`src/rtl/d_reg_skew_line_pkg.sv`:
```
// bwn_pkg: constants and helpers shared across the BWN datapath.
// Lane packing: lane c of a CH*WL bus occupies bits [c*WL +: WL].
`ifndef BWN_LANE
`define BWN_LANE(bus, c, wl) bus[(c)*(wl) +: (wl)]
`endif

package bwn_pkg;

    localparam int BWN_WL    = 8;
    localparam int BWN_CH    = 4;
    localparam int BWN_DEPTH = 8;

    function automatic int clog2(input int v);
        int r;
        r = 0;
        for (int p = 1; p < v; p = p * 2) begin
            r++;
        end
        return r;
    endfunction

    function automatic int lane_lo(input int c, input int wl);
        return c * wl;
    endfunction

endpackage

```
`src/rtl/d_reg_skew_line_if.sv`:
```
// Data/control bus of the skewed delay line.
// The master drives the stream and delay config; the slave is the line.
interface d_reg_skew_line_if
    import bwn_pkg::*;
#(
    parameter int WL = BWN_WL,
    parameter int CH = BWN_CH,
    parameter int DW = 4
);

    logic            iEN;
    logic            iSTART;
    logic            iVALID;
    logic [CH*WL-1:0] iDATA;
    logic [DW-1:0]   iDLY;
    logic            iSKEW;
    logic [CH*WL-1:0] oDATA;
    logic [CH-1:0]   oVALID;
    logic            oPRIMED;

    modport master (
        output iEN,
        output iSTART,
        output iVALID,
        output iDATA,
        output iDLY,
        output iSKEW,
        input  oDATA,
        input  oVALID,
        input  oPRIMED
    );

    modport slave (
        input  iEN,
        input  iSTART,
        input  iVALID,
        input  iDATA,
        input  iDLY,
        input  iSKEW,
        output oDATA,
        output oVALID,
        output oPRIMED
    );

endinterface

```
`src/rtl/d_reg_skew_line_chain.sv`:
```
// d_reg_chain: one lane of NS {valid, data} stages with a tap select.
// Tap k reads stage k straight from the registers; tap 0 reads nothing.
module d_reg_chain #(
    parameter int WL = 8,
    parameter int NS = 11,
    parameter int TW = 4
) (
    input  logic          iCLK,
    input  logic          iRST,
    input  logic          iEN,
    input  logic          iSTART,
    input  logic          iVALID,
    input  logic [WL-1:0] iDATA,
    input  logic [TW-1:0] iTAP,
    output logic          oVALID,
    output logic [WL-1:0] oDATA
);

    logic [NS:1]   r_vld;
    logic [WL-1:0] r_dat [1:NS];
    logic          w_vld;
    logic [WL-1:0] w_dat;

    always_ff @(posedge iCLK or posedge iRST) begin
        if (iRST) begin
            r_vld <= '0;
            for (int k = 1; k <= NS; k++) begin
                r_dat[k] <= '0;
            end
        end else if (iSTART) begin
            r_vld <= '0;
            for (int k = 1; k <= NS; k++) begin
                r_dat[k] <= '0;
            end
        end else if (iEN) begin
            r_vld[1] <= iVALID;
            r_dat[1] <= iDATA;
            for (int k = 2; k <= NS; k++) begin
                r_vld[k] <= r_vld[k-1];
                r_dat[k] <= r_dat[k-1];
            end
        end
    end

    always_comb begin
        w_vld = 1'b0;
        w_dat = '0;
        for (int k = 1; k <= NS; k++) begin
            if (iTAP == TW'(k)) begin
                w_vld = r_vld[k];
                w_dat = r_dat[k];
            end
        end
    end

    assign oVALID = w_vld;
    // Invalid slots are forced to zero so stale data never leaks out.
    assign oDATA  = w_vld ? w_dat : '0;

endmodule

```
`src/rtl/d_reg_skew_line.sv`:
```
// d_reg_skew_line: CH-lane delay line, 1..DEPTH cycles, optional
// systolic skew of c extra cycles on lane c to stagger PE activations.
module d_reg_skew_line
    import bwn_pkg::*;
#(
    parameter int WL    = BWN_WL,
    parameter int CH    = BWN_CH,
    parameter int DEPTH = BWN_DEPTH,
    parameter int DW    = clog2(DEPTH + 1)
) (
    input logic              iCLK,
    input logic              iRST,
    d_reg_skew_line_if.slave bus
);

    localparam int NS = DEPTH + CH - 1;
    localparam int TW = clog2(NS + 1);

    logic [TW-1:0]    w_base;
    logic [TW-1:0]    w_need;
    logic [TW-1:0]    r_cnt;
    logic [CH-1:0]    w_vld;
    logic [CH*WL-1:0] w_dat;

    always_comb begin
        w_base = TW'(bus.iDLY);
        if (bus.iDLY == '0) begin
            w_base = TW'(1);
        end else if (bus.iDLY > DW'(DEPTH)) begin
            w_base = TW'(DEPTH);
        end
    end

    // Primed once the slowest lane (lane CH-1 when skewed) has data.
    assign w_need = w_base + (bus.iSKEW ? TW'(CH - 1) : TW'(0));

    for (genvar c = 0; c < CH; c++) begin : g_lane
        logic [TW-1:0] w_tap;

        assign w_tap = w_base + (bus.iSKEW ? TW'(c) : TW'(0));

        d_reg_chain #(
            .WL (WL),
            .NS (NS),
            .TW (TW)
        ) u_chain (
            .iCLK   (iCLK),
            .iRST   (iRST),
            .iEN    (bus.iEN),
            .iSTART (bus.iSTART),
            .iVALID (bus.iVALID),
            .iDATA  (`BWN_LANE(bus.iDATA, c, WL)),
            .iTAP   (w_tap),
            .oVALID (w_vld[c]),
            .oDATA  (`BWN_LANE(w_dat, c, WL))
        );
    end

    always_ff @(posedge iCLK or posedge iRST) begin
        if (iRST) begin
            r_cnt <= '0;
        end else if (bus.iSTART) begin
            r_cnt <= '0;
        end else if (bus.iEN && (r_cnt != TW'(NS))) begin
            r_cnt <= r_cnt + TW'(1);
        end
    end

    assign bus.oVALID  = w_vld;
    assign bus.oDATA   = w_dat;
    assign bus.oPRIMED = (r_cnt >= w_need);

endmodule

```
`src/flat_wrapper.sv`:
```
// flat-port wrapper written by rule: the top's interface ports become plain ports
module d_reg_skew_line_flat import bwn_pkg::*;
#(
    parameter int WL    = BWN_WL,
    parameter int CH    = BWN_CH,
    parameter int DEPTH = BWN_DEPTH,
    parameter int DW    = clog2(DEPTH + 1)
)
  (iCLK, iRST, bus_iEN, bus_iSTART, bus_iVALID, bus_iDATA, bus_iDLY, bus_iSKEW, bus_oDATA, bus_oVALID, bus_oPRIMED);
  d_reg_skew_line_if #(.WL(WL), .CH(CH), .DW(DW)) bus_i ();
  input logic iCLK;
  input logic iRST;
  input wire logic [$bits(bus_i.iEN)-1:0] bus_iEN;
  input wire logic [$bits(bus_i.iSTART)-1:0] bus_iSTART;
  input wire logic [$bits(bus_i.iVALID)-1:0] bus_iVALID;
  input wire logic [$bits(bus_i.iDATA)-1:0] bus_iDATA;
  input wire logic [$bits(bus_i.iDLY)-1:0] bus_iDLY;
  input wire logic [$bits(bus_i.iSKEW)-1:0] bus_iSKEW;
  output wire logic [$bits(bus_i.oDATA)-1:0] bus_oDATA;
  output wire logic [$bits(bus_i.oVALID)-1:0] bus_oVALID;
  output wire logic [$bits(bus_i.oPRIMED)-1:0] bus_oPRIMED;
  assign bus_i.iEN = bus_iEN;
  assign bus_i.iSTART = bus_iSTART;
  assign bus_i.iVALID = bus_iVALID;
  assign bus_i.iDATA = bus_iDATA;
  assign bus_i.iDLY = bus_iDLY;
  assign bus_i.iSKEW = bus_iSKEW;
  assign bus_oDATA = bus_i.oDATA;
  assign bus_oVALID = bus_i.oVALID;
  assign bus_oPRIMED = bus_i.oPRIMED;
  d_reg_skew_line #(.WL(WL), .CH(CH), .DEPTH(DEPTH), .DW(DW)) u_core (.iCLK(iCLK), .iRST(iRST), .bus(bus_i));
endmodule
```
`config.mk`:
```
export PLATFORM = asap7
export DESIGN_NAME = d_reg_skew_line_flat
export DESIGN_NICKNAME = d
export VERILOG_FILES = /design/src/rtl/d_reg_skew_line_pkg.sv /design/src/rtl/d_reg_skew_line_if.sv /design/src/rtl/d_reg_skew_line_chain.sv /design/src/rtl/d_reg_skew_line.sv /design/src/flat_wrapper.sv
export SDC_FILE = /design/constraint.sdc
export NUM_CORES = 1
export LEC_CHECK = 0
export BUFFER_PORTS_ARGS = -buffer_cell BUFx2_ASAP7_75t_R
export CORE_MARGIN = 3
export CORE_UTILIZATION = 62
export CORNER = WC
export CTS_CLUSTER_DIAMETER = 15
export DETAILED_ROUTE_END_ITERATION = 8
export PLACE_DENSITY = 0.9
export SKIP_CTS_REPAIR_TIMING = 1
export SYNTH_ARGS = -nofsm -noshare
export SYNTH_HDL_FRONTEND = slang
export SYNTH_HIERARCHICAL = 1
export SYNTH_MINIMUM_KEEP_SIZE = 0
export SYNTH_SLANG_ARGS = --single-unit
```
`constraint.sdc`:
```
# times in ps, capacitances in fF
create_clock -name iCLK -period 2830 [get_ports iCLK]
set_input_delay 849 -clock iCLK [delete_from_list [all_inputs] [get_ports iCLK]]
set_output_delay 849 -clock iCLK [all_outputs]
set_load 5 [all_outputs]
```
==> impl_metrics.toml <==
[global_route]
track_usage_pct = 8.65
grt_pass1_wl_um = 10800
grt-ovfl-total = 0
first_global_vias = 20692
grt_max_degree = 97

[pwr]
power.leakage_nw = 3170
peakVddDrop_uv = 461
power_mw = 0.263
powerDensity_nw_per_um2 = 740

[drt]
vias = 23556
wirelength_um = 6800
dr.pass1.iters = 5
drtIter0Drc = 945
final_antenna_net_count = 0
wl_per_cell_um = 2.37
drc = 0
viasPerCell = 8.22

[sta]
worst_pin_slew_ps = 276
setup_tns_ps = 0
fin_crit_ps = 2542
fin_crit_sh_pct = 89.8
hold_viol_final = 0
timing.fmax_mhz = 393
slew_headroom_pct = 13.6
slew_viol_final = 0
setup_viol = 0
skew_ps = 13.8
rsz0062_at_grt = "false"

[critical_path]
cp_slowest_cell = "INVx1"
cp.arrival_ps = 1693
cp-end-kind = "output port"
max_stage_delay_ps = 106
crit_top_cell = "BUFx2"
crit_path_start_kind = "primary input"
required_ps = 1981
cp_max_fo = 27
cp_cell_sequence = "BUFx2 > INVx2 > AND2x2 > OA21x2 > AO21x1 > BUFx2 > INVx1 > NAND2x2 > OAI22x1 > AO222x2 > AO32x1 > OA21x2 > BUFx2"
criticalPathCategory = "in2out"

[yosys]
synth_seq_cells = 400
ys_top_cells_by_area = "DFFASRHQNx1 42%, OA211x2 15%, BUFx2 11%"
yosysWarnings = 37
ys_seq_area_share_pct = 41.8
synthArstFlopShare_pct = 100
synth_top_area_cell = "DFFASRHQNx1"
synthDistinctLibCells = 42
synth_flop_cell = "DFFASRHQNx1"
netlist_instances = 2748
postSynthAreaPerCell_um2 = 0.132
yosysTopAreaCellShare_pct = 41.8
netlist_area_um2 = 363

[final_layout]
drive_gt1_share_pct = 30.7
area_delta_synth_final_pct = -1.96
final_nets = 2716
final_common_cell = "NAND2x1"
num_antenna_cells = 0
layout_common_cells = "458 x NAND2x1, 453 x OA211x2, 400 x DFFASRHQNx1, 400 x TIEHIx1, 253 x INVx1"

[clock_tree]
cts_max_level = 1
clk_pin_slew_ps = 23
cts-buffers-inserted = 23
cts_tree = "built"
ctsRootBufferMaster = "BUFx8"
cts.sinks = 400
clock_latency_ps = 135
clock_path_buffers = 3

[floorplan]
dieArea_um2 = 911
dieHeight_um = 30.2
rows = 88
initial_core_util_pct = 63.3
io_pins = 79
core-area_um2 = 574
die_x_um = 30.2

[place]
hpwl_um = 4560
place_congestion = 0.607
numPortBuffers = 78

[run_status]
status = "finished clean"

[job]
drv_cap = 0

[hold_path]
hold_class = "reg2reg"
-- registers in the layout, indices dropped and copies added, names as in the netlist --
name,count
u_core/g_lane.u_chain/r_dat,352
u_core/g_lane.u_chain/r_vld,44
u_core/r_cnt,4
-- through the flow --
step                      area, µm²  util (%)  setup WS [ps]  cells  hold WS, ps
after floorplan                 380         -            644   3143          143
after global placement          347      60.5            321   2825          120
after detailed placement        347      60.5            299   2825          120
after CTS                       356      62.0            297   2866          111
after global routing            356      62.0            258   2866          115
final                           356      62.0            288   2866          112
-- critical path: cells and delay by family --
| kind | cells | cell delay (ps) |
|---|---|---|
| buffers and inverters | 5 | 353 |
| AO/OA/AOI/OAI | 6 | 301 |
| AND/OR/NAND/NOR | 2 | 172 |
-- area by class of cell --
| cell class | instances | area (µm²) |
|---|---|---|
| Clock buffer | 35 | 8.51 |
| Tie cell | 400 | 17.5 |
| Timing Repair Buffer | 101 | 7.76 |
| Multi-Input combinational cell | 1473 | 152 |
| Sequential cell | 400 | 152 |
| Inverter | 275 | 13.0 |
| Clock inverter | 6 | 0.510 |
| Fill cell | 2629 | 218 |
| Tap cell | 176 | 5.13 |
-- Yosys cell counts, drive strengths merged, types with 4 or more instances --
cell type    n
XNOR2        4
NAND2      467
AO21       110
AND5         4
BUF        595
AND2        47
OA22        31
OAI22       21
NOR2        42
OR3         37
OA21        80
OA211      453
DFFASRHQN  400
AND3        48
OAI21       32
OR2         19
AOI21       17
INV        275
OR4         10
AO32        23
TIEHI        5
OA222       12
-- worst paths after layout --
path	slack, ps	start	endpoint	cells past startpoint
setup / recovery	288	bus_iDLY[3]	bus_oDATA[31]	13
hold / removal	112	u_core/g_lane[0].u_chain/r_dat[15]	u_core/g_lane[0].u_chain/r_dat[7]	2
setup reg to reg	2455	u_core/r_cnt[0]	u_core/r_cnt[3]	5
hold reg to reg	112	u_core/g_lane[0].u_chain/r_dat[15]	u_core/g_lane[0].u_chain/r_dat[7]	2
max in group asynchronous	1770	iRST	u_core/g_lane[2].u_chain/r_dat[22]	3
min in group asynchronous	760	iRST	u_core/r_cnt[0]	2
-- routing by layer --
metal  GRT usage, %  share of wire, %  vias to the layer above  wire, µm
M7                0                 0                        -         0
M6                0             0.044                        0         3
M3             17.6                50                     2162      3420
M2             20.9                32                    12911      2170
M1                -                 -                     8359         -
M5             1.62               2.9                        2       197
M4             2.03                15                      122      1010
-- where the power goes --
| group | internal (mW) | leakage [nW] | switching, mW | total [mW] |
|---|---|---|---|---|
| Combinational | 0.0258 | 2160 | 0.0348 | 0.0627 |
| Sequential | 0.0976 | 823 | 0.00765 | 0.106 |
| Clock | 0.0494 | 188 | 0.0449 | 0.0945 |
-- cells by family (layout without fill, tap and decap cells) --
logic type                after synthesis  in the layout  synth area share, %
and+or+nand+nor                       679            679                 16.6
buffers and inverters                 870            417                 16.3
xor gates and xnor gates                5              5                0.221
other                                   5            400               0.0603
AOI/OAI and AO/OA                     789            789                 25.0
DFF                                   400            400                 41.8
(Power assumes the default switching activity.)
